File: src/rtl/alu_req_arbiter.sv
// ---------------------------------------------------------------------------
// alu_req_arbiter
//
// Shares one ALU datapath between N_REQ requesters. One operation at a time is
// accepted (round-robin), its operands are latched, the ALU is driven for one
// cycle, and after ALU_LATENCY cycles the ALU result is captured and returned
// to the originating requester with a one-cycle valid pulse. All ALU inputs are
// held at zero outside the issue cycle to keep the datapath quiet.
//
// Ports:
//   clk        in   clock
//   async_rst  in   asynchronous active-low reset
//   req        in   [N_REQ]              level request per requester
//   req_fun    in   [N_REQ*FUN_WIDTH]    function code, requester i at i*FUN_WIDTH
//   req_a/b    in   [N_REQ*DATA_WIDTH]   operands, requester i at i*DATA_WIDTH
//   req_ack    out  [N_REQ]              one-hot pulse: request accepted
//   rsp_valid  out  [N_REQ]              one-hot pulse: rsp_data is for requester i
//   rsp_data   out  [DATA_WIDTH]         captured ALU result, held until next capture
//   busy       out                       high whenever not IDLE
//   alu_en     out                       ALU enable (one cycle per operation)
//   alu_fun    out  [FUN_WIDTH]          ALU function
//   alu_a/b    out  [DATA_WIDTH]         ALU operands
//   alu_out    in   [DATA_WIDTH]         ALU registered result
//
// Handshake: a requester raises req with stable fun/a/b; the arbiter samples
// it only while IDLE, answers with a one-cycle req_ack, after which the
// requester drops req. Later, rsp_valid pulses for one cycle with rsp_data.
// A req still high in the IDLE cycle after rsp_valid is a new request.
// ---------------------------------------------------------------------------
module alu_req_arbiter #(
    parameter int DATA_WIDTH  = 16,
    parameter int FUN_WIDTH   = 4,
    parameter int N_REQ       = 2,
    parameter int ALU_LATENCY = 1
) (
    input  logic                          clk,
    input  logic                          async_rst,
    input  logic [N_REQ-1:0]              req,
    input  logic [N_REQ*FUN_WIDTH-1:0]    req_fun,
    input  logic [N_REQ*DATA_WIDTH-1:0]   req_a,
    input  logic [N_REQ*DATA_WIDTH-1:0]   req_b,
    output logic [N_REQ-1:0]              req_ack,
    output logic [N_REQ-1:0]              rsp_valid,
    output logic [DATA_WIDTH-1:0]         rsp_data,
    output logic                          busy,
    output logic                          alu_en,
    output logic [FUN_WIDTH-1:0]          alu_fun,
    output logic [DATA_WIDTH-1:0]         alu_a,
    output logic [DATA_WIDTH-1:0]         alu_b,
    input  logic [DATA_WIDTH-1:0]         alu_out
);

    localparam int IDX_W = (N_REQ > 1) ? $clog2(N_REQ) : 1;
    localparam int CNT_W = $clog2(ALU_LATENCY + 1);

    typedef enum logic [1:0] {
        ST_IDLE  = 2'd0,
        ST_ISSUE = 2'd1,
        ST_WAIT  = 2'd2
    } state_t;

    state_t                  state_q, state_d;
    logic [IDX_W-1:0]        ptr_q, ptr_d;
    logic [IDX_W-1:0]        g_q, g_d;
    logic [CNT_W-1:0]        cnt_q, cnt_d;
    logic [FUN_WIDTH-1:0]    fun_q, fun_d;
    logic [DATA_WIDTH-1:0]   a_q, a_d;
    logic [DATA_WIDTH-1:0]   b_q, b_d;
    logic [DATA_WIDTH-1:0]   rsp_data_q, rsp_data_d;
    logic [N_REQ-1:0]        req_ack_q, req_ack_d;
    logic [N_REQ-1:0]        rsp_valid_q, rsp_valid_d;

    // Round-robin pick: first set req bit scanning ptr, ptr+1, ... wrapping at N_REQ.
    logic                    sel_found;
    logic [IDX_W-1:0]        sel_idx;

    always_comb begin
        int scan;
        sel_found = 1'b0;
        sel_idx   = '0;
        scan      = 0;
        for (int i = 0; i < N_REQ; i++) begin
            scan = int'(ptr_q) + i;
            if (scan >= N_REQ) begin
                scan = scan - N_REQ;
            end
            if (!sel_found && req[IDX_W'(scan)]) begin
                sel_found = 1'b1;
                sel_idx   = IDX_W'(scan);
            end
        end
    end

    // Next-state and datapath latching.
    always_comb begin
        state_d     = state_q;
        ptr_d       = ptr_q;
        g_d         = g_q;
        cnt_d       = cnt_q;
        fun_d       = fun_q;
        a_d         = a_q;
        b_d         = b_q;
        rsp_data_d  = rsp_data_q;
        req_ack_d   = '0;
        rsp_valid_d = '0;

        case (state_q)
            ST_IDLE: begin
                if (sel_found) begin
                    g_d            = sel_idx;
                    fun_d          = req_fun[sel_idx*FUN_WIDTH +: FUN_WIDTH];
                    a_d            = req_a[sel_idx*DATA_WIDTH +: DATA_WIDTH];
                    b_d            = req_b[sel_idx*DATA_WIDTH +: DATA_WIDTH];
                    req_ack_d[sel_idx] = 1'b1;
                    state_d        = ST_ISSUE;
                end
            end
            ST_ISSUE: begin
                cnt_d   = CNT_W'(ALU_LATENCY);
                // Priority moves past the requester just served.
                ptr_d   = (g_q == IDX_W'(N_REQ - 1)) ? '0 : g_q + IDX_W'(1);
                state_d = ST_WAIT;
            end
            ST_WAIT: begin
                cnt_d = cnt_q - CNT_W'(1);
                if (cnt_q == CNT_W'(1)) begin
                    rsp_data_d       = alu_out;
                    rsp_valid_d[g_q] = 1'b1;
                    state_d          = ST_IDLE;
                end
            end
            default: begin
                state_d = ST_IDLE;
            end
        endcase
    end

    always_ff @(posedge clk or negedge async_rst) begin
        if (!async_rst) begin
            state_q     <= ST_IDLE;
            ptr_q       <= '0;
            g_q         <= '0;
            cnt_q       <= '0;
            fun_q       <= '0;
            a_q         <= '0;
            b_q         <= '0;
            rsp_data_q  <= '0;
            req_ack_q   <= '0;
            rsp_valid_q <= '0;
        end else begin
            state_q     <= state_d;
            ptr_q       <= ptr_d;
            g_q         <= g_d;
            cnt_q       <= cnt_d;
            fun_q       <= fun_d;
            a_q         <= a_d;
            b_q         <= b_d;
            rsp_data_q  <= rsp_data_d;
            req_ack_q   <= req_ack_d;
            rsp_valid_q <= rsp_valid_d;
        end
    end

    // ALU drive is gated by the ISSUE state so operands never toggle the
    // datapath outside the single issue cycle.
    always_comb begin
        alu_en  = (state_q == ST_ISSUE);
        alu_fun = alu_en ? fun_q : '0;
        alu_a   = alu_en ? a_q   : '0;
        alu_b   = alu_en ? b_q   : '0;
    end

    assign busy      = (state_q != ST_IDLE);
    assign req_ack   = req_ack_q;
    assign rsp_valid = rsp_valid_q;
    assign rsp_data  = rsp_data_q;

endmodule

File: config.mk
export PLATFORM = ihp-sg13g2
export DESIGN_NAME = alu_req_arbiter
export DESIGN_NICKNAME = d
export VERILOG_FILES = /design/src/rtl/alu_req_arbiter.sv
export SDC_FILE = /design/constraint.sdc
export NUM_CORES = 1
export LEC_CHECK = 0
export BUFFER_PORTS_ARGS = -buffer_cell sg13g2_buf_2
export CORE_MARGIN = 17
export CORE_UTILIZATION = 48
export DETAILED_ROUTE_END_ITERATION = 12
export PLACE_DENSITY_LB_ADDON = 0.1
export SYNTH_ARGS = -nofsm -noshare
export SYNTH_HDL_FRONTEND = slang
export SYNTH_SLANG_ARGS = --single-unit
export TNS_END_PERCENT = 1
File: constraint.sdc
create_clock -name clk -period 0.95 [get_ports clk]
set_input_delay 0 -clock clk [delete_from_list [all_inputs] [get_ports clk]]
set_output_delay 0 -clock clk [all_outputs]
set_load 0.01 [all_outputs]
==> impl_results.md, run 1 <==
- Worst reg2reg startpoint: state_q[1]
- Vias/cell: a little over 5
- Most common cell on crit path: buf_8
- Starting density of the core: 0.501
- Tmin final: between 1 and 1.5 ns
- Synth area leader: dfrbpq_1
- Metal4 Routed Length: about 380 microns
- Clk root buf: buf_4
- Pwr dens: 1310 nW/um^2
- Synth warn: 1
- DRT Metal2 WL: roughly 8100 microns
- Worst setup startpoint: state_q[1]
- Max Clk Rate: 958 MHz
- Crit path largest cell delay: between 0.15 and 0.2 ns
- Worst slew pin tran: around 0.23 ns
- CTS max path bufs: 2
- Maximum number of pins on one net before global-route repair: 17
- Final core utilization: 0.848
- Die span in x: about 140 microns
- Max-fanout violation count: 1
- Final Non-Filler Cells: 511
- Crit-path cells: buf_8 -> nor2b_2 -> buf_8 -> buf_8 -> and2_1 -> buf_2
- Slew HR: 0.910
- Yosys cell types: 21
- Dominant synthesized flop cell: dfrbpq_1
- Vias in the first global route: roughly 2900
- Num rows: 27
- Post-route antenna net violation count: 0
- All-Layer GR Usage: 0.0982
- Gpl congestion: between 0.5 and 0.6
- DRC Markers: 0
- Worst EP required: between 0.9 and 1 ns
- Top post-synthesis cells by area: dfrbpq_1 (55%), mux2_1 (27%), and2_1 (6.0%)
- Area growth syn-to-layout: 69.1%
- Avg Cell Area, Syn: 24.4 sq um
- RSZ-0062 raised after global routing: yes
- Sequential fraction of the synthesis area: 0.553
- Initial antenna violation count: 0
- CTS tree: done
- Hold Slack: ~0.23 ns
- Total grt overflow: 0
- Layout cell share with drive strength beyond 1: 0.405
- Worst Hold Class: primary input to register
- Die H: 140 microns
- CP Class: register to output pin
- Commonest non-fill, non-tap cell in the layout: buf_2
- Post-Syn Instances: 221
- Failing checks: fanout limit, setup timing
- VDD IR max: ~37 mV
- Detailed Route Iter0 Violations: between 100 and 150
- Number of synthesized register bits: 61
- First-pass GRT wire length: 20900 microns
- Slowest stage cell on the critical path: dfrbpq_2
- Static leakage: ~220 nW
- Dpl cells: 395
- Final Max Slew Viols: 0
- Hpwl dp: ~9000 microns
- Final setup vio count: 44
- Routed WL per cell: ~27 microns
- Final period utilization: 1.10
- IO Count: 150
- Cts bufs inserted: 17
- CP endpoint kind: output pin
- CTS HTree Levels: 4
- Area share of the largest cell type after synthesis: 0.553
- DRT Pass-1 Iters: 4
- Well tap count: 0
- Worst Path Max Fanout: 4
- CP Launch Type: register
- Routed WL: 13900 microns
- MaxCap Viol Count: 0
- TritonCTS Sinks: 61
- Total die area: approximately 20000 sq um
- Ant diodes: 0
- Metal3 WL: around 5400 microns
- Clk slew on worst S/H paths: ~0.03 ns
- Outcome: finished with violations
- Final Hold Viols: 0
- Syn Nets: 313
- Critical hold path startpoint: alu_out[14]
- Worst skew pair latency: between 0.3 and 0.4 ns
- Via count: 2652
- Core Region: about 11000 sq um
- Nets@finish: 602
- Worst EP arrival: about 1.0 ns
- Port Buf Inserts: ~150
- Syn Std Cell Area: 5400 sq um
- Final WS setup: -0.0933 ns
- Commonest cells after routing, fill and taps aside: buf_2 (152), dlygate4sd3_1 (90), mux2_1 (81)
- Worst Clk Skew: about 0.0019 ns
==> kinds of logic (layout without fill, tap and decap cells) <==
kind of cell,after synthesis,in the layout,share of synthesized area
AOI/OAI and AO/OA,2,2,0.00336
buffers and inverters,19,309,0.0581
DFF,61,61,0.553
muxes,89,89,0.302
and+or+nand+nor,50,50,0.0836
==> registers in the layout, summed over array words and instances, names as in the netlist <==
signal,flops
req_ack,2
rsp_data,16
ptr_q,1
cnt_q,1
a_q,16
state_q,2
g_q,1
b_q,16
rsp_valid,2
fun_q,4
==> timing repair <==
item / in CTS / in global routing
resized for setup: 27 / 9
endpoints found under the hold margin: 57 / 0
pin swaps: 1 / 0
endpoints found under the setup margin: 37 / 81
hold buffers: 90 / 0
setup buffers: 5 / 1
==> metrics by stage <==
stage          worst slack [ns]  TNS (ns)  total power [mW]  cell area [sq um]
3_3_place_gp             0.0657         0              9.28               6940
2_1_floorplan             0.127         0              7.96               5400
4_1_cts                  -0.108     -3.57              11.8               9020
6_report                -0.0933     -3.08              12.0               9140
3_5_place_dp             0.0289         0              9.35               6940
5_1_grt                  -0.159     -7.55              12.6               9140
==> worst paths after layout <==
path / end / slack, ns / depth (start not counted)
max: alu_b[5] / -0.09 / 6
max reg2reg: b_q[9] / -0.02 / 6
min: rsp_data[14] / 0.23 / 3
max in group asynchronous: rsp_data[15] / 0.33 / 4
min reg2reg: rsp_valid[0] / 0.27 / 1
min in group asynchronous: fun_q[3] / 0.28 / 2
==> cells in the mapped netlist (2+ instances only) <==
| library cell | count |
|---|---|
| and2_1 | 36 |
| dfrbpq_1 | 61 |
| buf_16 | 3 |
| buf_4 | 2 |
| mux2_2 | 8 |
| nor2b_1 | 3 |
| mux2_1 | 81 |
| nor2_1 | 4 |
| buf_8 | 2 |
| buf_2 | 6 |
| nor3_1 | 2 |
| inv_1 | 4 |
==> final cells by class <==
cell class,count,area (sq um)
clock buffers,17,392
clock inverters,3,16.3
fillers,336,1640
inverters,5,39.9
multi-input cells,141,2100
flip-flops and latches,61,2990
repair buffers,284,3590
==> power breakdown <==
part | switching [mW] | internal [mW]
combinational | 1.50 | 2.91
sequential | 0.441 | 5.19
clock | 0.675 | 1.27
total | 2.62 | 9.38
==> critical path: cells and delay by family, from the launching register on <==
family                 cells  cell delay, ns
buffers and inverters      4            0.36
flip-flops                 1            0.19
AND/OR/NAND/NOR            2            0.17
==> per-layer routing <==
| layer | vias to the layer above | global-route usage | share of wire |
|---|---|---|---|
| Metal1 | 1389 | - | - |
| Metal2 | 1214 | 0.264 | 0.58 |
| Metal3 | 49 | 0.142 | 0.39 |
| Metal4 | 0 | 0.00190 | 0.027 |
| Metal5 | - | 0 | 0 |
Power figures use the tool's default switching activity.
==> run 2, diff against run 1 <==
--- a/config.mk
+++ b/config.mk
@@ -12,2 +12,3 @@
 export PLACE_DENSITY_LB_ADDON = 0.1
+export REMOVE_ABC_BUFFERS = 1
 export SYNTH_ARGS = -nofsm -noshare
--- a/constraint.sdc
+++ b/constraint.sdc
@@ -3,2 +3,2 @@
 set_output_delay 0 -clock clk [all_outputs]
-set_load 0.01 [all_outputs]
+set_load 0.02 [all_outputs]
==> run 2 against run 1 <==
Effect of this change: the run still ends with fanout limit, setup timing unresolved; total power is 5.9% higher; register-to-register slack got worse by 0.02 ns; global-route usage rose by 1.0 points; critical path depth decreased by 1; via count grew 4.0%; hold slack better by 0.0087 ns; maximum frequency rose by 0.48%; worst setup slack better by 0.0050 ns; highest routed layer unchanged; largest power group unchanged; clock power up 3%.
==> impl_results.md, run 2 (synthesis gave the netlist of run 1 again) <==
- Outcome: finished with violations
- Failing checks: fanout limit, setup timing
- Num rows: 27
- Gpl congestion: around 0.57
- Cts bufs inserted: 17
- Starting density of the core: 0.501
- Max-fanout violation count: 1
- IO Count: 150
- Most common cell on crit path: buf_8
- Total die area: a little under 20000 sq um
- Worst Hold Class: primary input to register
- Initial antenna violation count: 0
- Nets@finish: about 600
- Final Non-Filler Cells: just over 500
- Total grt overflow: 0
- Routed WL per cell: between 30 and 40 microns
- TritonCTS Sinks: 61
- Cells on worst reg2reg path: 6
- Clk root buf: buf_4
- Vias/cell: between 5 and 6
- Via count: roughly 2800
- CP Launch Type: register
- Tmin final: 1.04 ns
- Hold Path Sink: rsp_data[12]
- Worst Path Max Fanout: 6
- CP endpoint kind: output pin
- Well tap count: 0
- Top delay family on crit path: buffers and inverters
- Hold Slack: 0.240 ns
- Critical hold path startpoint: alu_out[12]
- CTS max path bufs: 2
- RSZ-0062 raised after global routing: yes
- Final Cell Area: approximately 9400 sq um
- Worst Clk Skew: 0.00389 ns
- Layout cell share with drive strength beyond 1: 0.424
- CP Class: register to output pin
- First-pass GRT wire length: ~23000 microns
- Crit-path cells: nor2b_2 -> buf_8 -> buf_2 -> and2_2 -> buf_8
- Crit path largest cell delay: 0.18 ns
- Final Hold Viols: 0
- Flop2flop setup slack: -0.04 ns
- Area after DPL: 6910 sq um
- DRC Markers: 0
- CP Buf/Inv Count: 3
- Area growth syn-to-layout: 74.1%
- Die span in x: 140 microns
- Worst slack at placement: 0.0487 ns
- Worst slew pin tran: ~0.22 ns
- Hpwl dp: around 9100 microns
- Worst EP required: around 0.95 ns
- Post-route antenna net violation count: 0
- Slew HR: 0.914
- Dpl cells: between 300 and 400
- All-Layer GR Usage: 0.109
- Port Buf Inserts: 148
- Commonest cells after routing, fill and taps aside: buf_2 (132), dlygate4sd3_1 (90), mux2_1 (81)
- Max Clk Rate: between 900 and 1000 MHz
- WHS Path Cells: 3
- Final period utilization: 1.09
- Worst r2r dst: rsp_data[10]
- Worst reg2reg startpoint: state_q[0]
- MaxCap Viol Count: 0
- DRT Pass-1 Iters: 4
- Final Max Slew Viols: 0
- Ant diodes: 0
- Vias in the first global route: slightly below 3000
- CTS tree: done
- Commonest non-fill, non-tap cell in the layout: buf_2
- Die H: 140 microns
- CTS HTree Levels: 4
- Final setup vio count: 47
- Worst skew pair latency: ~0.33 ns
- Pwr dens: between 1000 and 1500 nW/um^2
- Routed WL: between 15000 and 20000 microns
- Worst EP arrival: 1.04 ns
- Clk slew on worst S/H paths: 0.03 ns
- Slowest stage cell on the critical path: dfrbpq_2
- Final WS setup: -0.0884 ns
- Static leakage: 215 nW
- Detailed Route Iter0 Violations: approximately 150
- Core Region: around 11000 sq um
- Maximum number of pins on one net before global-route repair: 17
- VDD IR max: between 15 and 20 mV
==> run 2: worst max path at each step <==
stage / from / to / slack [ns] / cells past startpoint
2_1_floorplan: state_q[0] / ptr_q / -0.42 / 3
3_3_place_gp: ptr_q / b_q[4] / 0.07 / 4
3_5_place_dp: state_q[1] / b_q[12] / 0.05 / 5
4_1_cts: state_q[0] / alu_b[10] / -0.08 / 5
5_1_grt: state_q[0] / alu_b[3] / -0.14 / 5
6_report: state_q[0] / alu_b[3] / -0.09 / 5
==> run 2: where the power goes <==
group	switching (mW)	internal [mW]
Sequential	0.443	5.19
Clock	0.723	1.27
Combinational	1.92	3.15
==> run 2: what timing repair did <==
item,CTS,global route
setup buffers,3,0
pin swaps,9,0
hold buffers,90,0
resized for setup,38,24
gates cloned,0,0
endpoints found under the hold margin,57,0
endpoints found under the setup margin,37,64
==> run 2: per-stage QoR <==
stage	total power, mW	TNS, ns	utilization
global placement	9.50	0	0.641
floorplan	8.01	-26.76	-
detailed placement	9.56	0	0.641
CTS	12.3	-2.74	0.853
global route	13.2	-5.07	0.873
finish	12.7	-2.89	0.873
==> run 2: final cells by class <==
cell class	count	area [sq um]
clock inverters	3	16.3
flip-flops and latches	61	2990
repair buffers	280	3850
clock buffers	17	392
multi-input cells	141	2110
inverters	5	39.9
fillers	305	1370
==> run 2: worst reg2reg max path, delay by kind of cell, from the launching register on <==
family	cells	stage delay (ns)
simple gates	1	0.15
mux	1	0.14
buf+inv	4	0.40
flops	1	0.18
==> run 2: metal layers <==
layer | part of all wire | global-route usage | wire [microns] | vias up
Metal1 | - | - | - | 1382
Metal2 | 0.57 | 0.299 | 9010 | 1315
Metal4 | 0.027 | 0.00237 | 430 | 0
Metal3 | 0.40 | 0.152 | 6260 | 62
Metal5 | 0 | 0 | 0 | -
==> run 3, diff against run 2 <==
CORE_ASPECT_RATIO = 1.4   (was default)
HOLD_SLACK_MARGIN = 0.02   (was default)
==> run 3 against run 2 <==
Effect of this change: the run still ends with fanout limit, setup timing unresolved; via count shrank 2.1%; total power shrank 1.0%; clock skew shrank 0.00064 ns; critical endpoint is now alu_a[5]; largest cell class unchanged.
==> impl_results.md, run 3 (synthesis gave the netlist of run 1 again) <==
- Layout cell share with drive strength beyond 1: 0.427
- Most common cell on crit path: buf_8
- CTS tree: done
- Worst reg2reg startpoint: state_q[1]
- Tmin final: 1.07 ns
- Max-fanout violation count: 1
- Hold Slack: 0.239 ns
- Gpl congestion: just under 0.6
- VDD IR max: roughly 13 mV
- Final Max Slew Viols: 0
- Flop2flop setup slack: -0.05 ns
- Final Hold Viols: 0
- DRT Pass-1 Iters: 4
- CP Buf/Inv Count: 4
- Maximum number of pins on one net before global-route repair: 17
- First-pass GRT wire length: 22200 microns
- Via count: between 2000 and 3000
- Worst Clk Skew: 0.00325 ns
- CP Launch Type: register
- TritonCTS Sinks: 61
- Crit path largest cell delay: 0.19 ns
- Worst slew pin tran: 0.231 ns
- Port Buf Inserts: between 100 and 150
- Nets@finish: 602
- Worst EP required: roughly 0.95 ns
- Slew HR: 0.908
- Detailed Route Iter0 Violations: 99
- WHS Path Cells: 3
- Slowest stage cell on the critical path: dfrbpq_2
- Die span in x: roughly 120 microns
- Area growth syn-to-layout: 74.0%
- Final setup vio count: 53
- Post-route antenna net violation count: 0
- Vias in the first global route: 2985
- MaxCap Viol Count: 0
- Worst skew pair latency: ~0.32 ns
- Total die area: between 15000 and 20000 sq um
- Ant diodes: 0
- Final Non-Filler Cells: a little over 500
- Commonest non-fill, non-tap cell in the layout: buf_2
- Hpwl dp: about 9100 microns
- Worst Hold Class: primary input to register
- Worst Setup EP: alu_a[5]
- Area after DPL: 6940 sq um
- Crit-path cells: buf_8 -> nor2b_2 -> buf_8 -> buf_16 -> and2_2 -> buf_8
- CP Class: register to output pin
- Initial antenna violation count: 0
- Routed WL: around 15000 microns
- Worst EP arrival: around 1.1 ns
- Clk root buf: buf_4
- Cts bufs inserted: 17
- Die H: 160 microns
- Worst r2r dst: rsp_data[3]
- Routed WL per cell: 29.4 microns
- Worst Path Max Fanout: 8
- DRC Markers: 0
- Dpl cells: around 400
- Pwr dens: ~1300 nW/um^2
- Total grt overflow: 0
- Starting density of the core: 0.500
- Final period utilization: 1.13
- Final WS setup: -0.122 ns
- CTS HTree Levels: 4
- Outcome: finished with violations
- All-Layer GR Usage: 0.105
- Final Cell Area: about 9400 sq um
- Overall power: about 13 mW
- Clk slew on worst S/H paths: about 0.03 ns
- Vias/cell: roughly 5.3
- CTS max path bufs: 2
- Num rows: 32
- Worst setup startpoint: state_q[1]
- Top delay family on crit path: buffers and inverters
- Cells on worst reg2reg path: 6
- Core Region: about 11000 sq um
- IO Count: 150
- Static leakage: 223 nW
- RSZ-0062 raised after global routing: yes
- Commonest cells after routing, fill and taps aside: buf_2 (138), dlygate4sd3_1 (90), mux2_1 (81)
- CP endpoint kind: output pin
- Well tap count: 0
- Max Clk Rate: between 900 and 1000 MHz
- Failing checks: fanout limit, setup timing
- Critical Path Stages: 6
==> run 3: metrics by stage <==
step | worst slack (ns) | util | TNS, ns
2_1_floorplan | -0.415 | - | -26.76
3_3_place_gp | 0.0548 | 0.643 | 0
3_5_place_dp | 0.0453 | 0.643 | 0
4_1_cts | -0.103 | 0.853 | -3.46
5_1_grt | -0.191 | 0.870 | -7.52
6_report | -0.122 | 0.870 | -3.93
==> run 3: routing by layer <==
metal | part of all wire | vias up | routed length, microns | GRT usage
Metal1 | - | 1390 | - | -
Metal2 | 0.57 | 1247 | 8540 | 0.282
Metal3 | 0.40 | 60 | 6010 | 0.148
Metal4 | 0.032 | 4 | 479 | 0.00814
Metal5 | 0.00040 | - | 6 | 0
==> run 3: where the power goes <==
part           switching [mW]  total [mW]  internal, mW
clock                   0.694        1.97          1.27
combinational            1.87        4.97          3.10
sequential              0.437        5.63          5.20
total                    3.00        12.6          9.57
==> run 3: worst min-delay path by stage <==
stage	start	to	slack (ns)
finish	alu_out[13]	rsp_data[13]	0.24
global route	alu_out[9]	rsp_data[9]	0.22
floorplan	async_rst	a_q[0]	0.1
detailed placement	alu_out[11]	rsp_data[11]	0.20
CTS	alu_out[14]	rsp_data[14]	0.22
global placement	alu_out[11]	rsp_data[11]	0.20
==> run 3: final cells by class <==
cell class / count / area, sq um
clock inverters: 3 / 16.3
flip-flops and latches: 61 / 2990
fillers: 286 / 1400
clock buffers: 17 / 392
inverters: 5 / 39.9
multi-input cells: 141 / 2110
repair buffers: 284 / 3840
==> run 3: repair_timing <==
action                                  in CTS  in global routing
endpoints found under the hold margin       56                  0
endpoints found under the setup margin      37                 84
setup buffers                                7                  0
pin swaps                                    9                  2
hold buffers                                90                  0
gates resized for setup                     31                 22
==> run 3: worst register-to-register path, stage by stage, from the launching register on <==
cell,delay [ns]
dfrbpq_2,0.19
buf_8,0.07
buf_1,0.06
buf_2,0.08
nand3b_1,0.16
buf_4,0.16
mux2_1,0.16
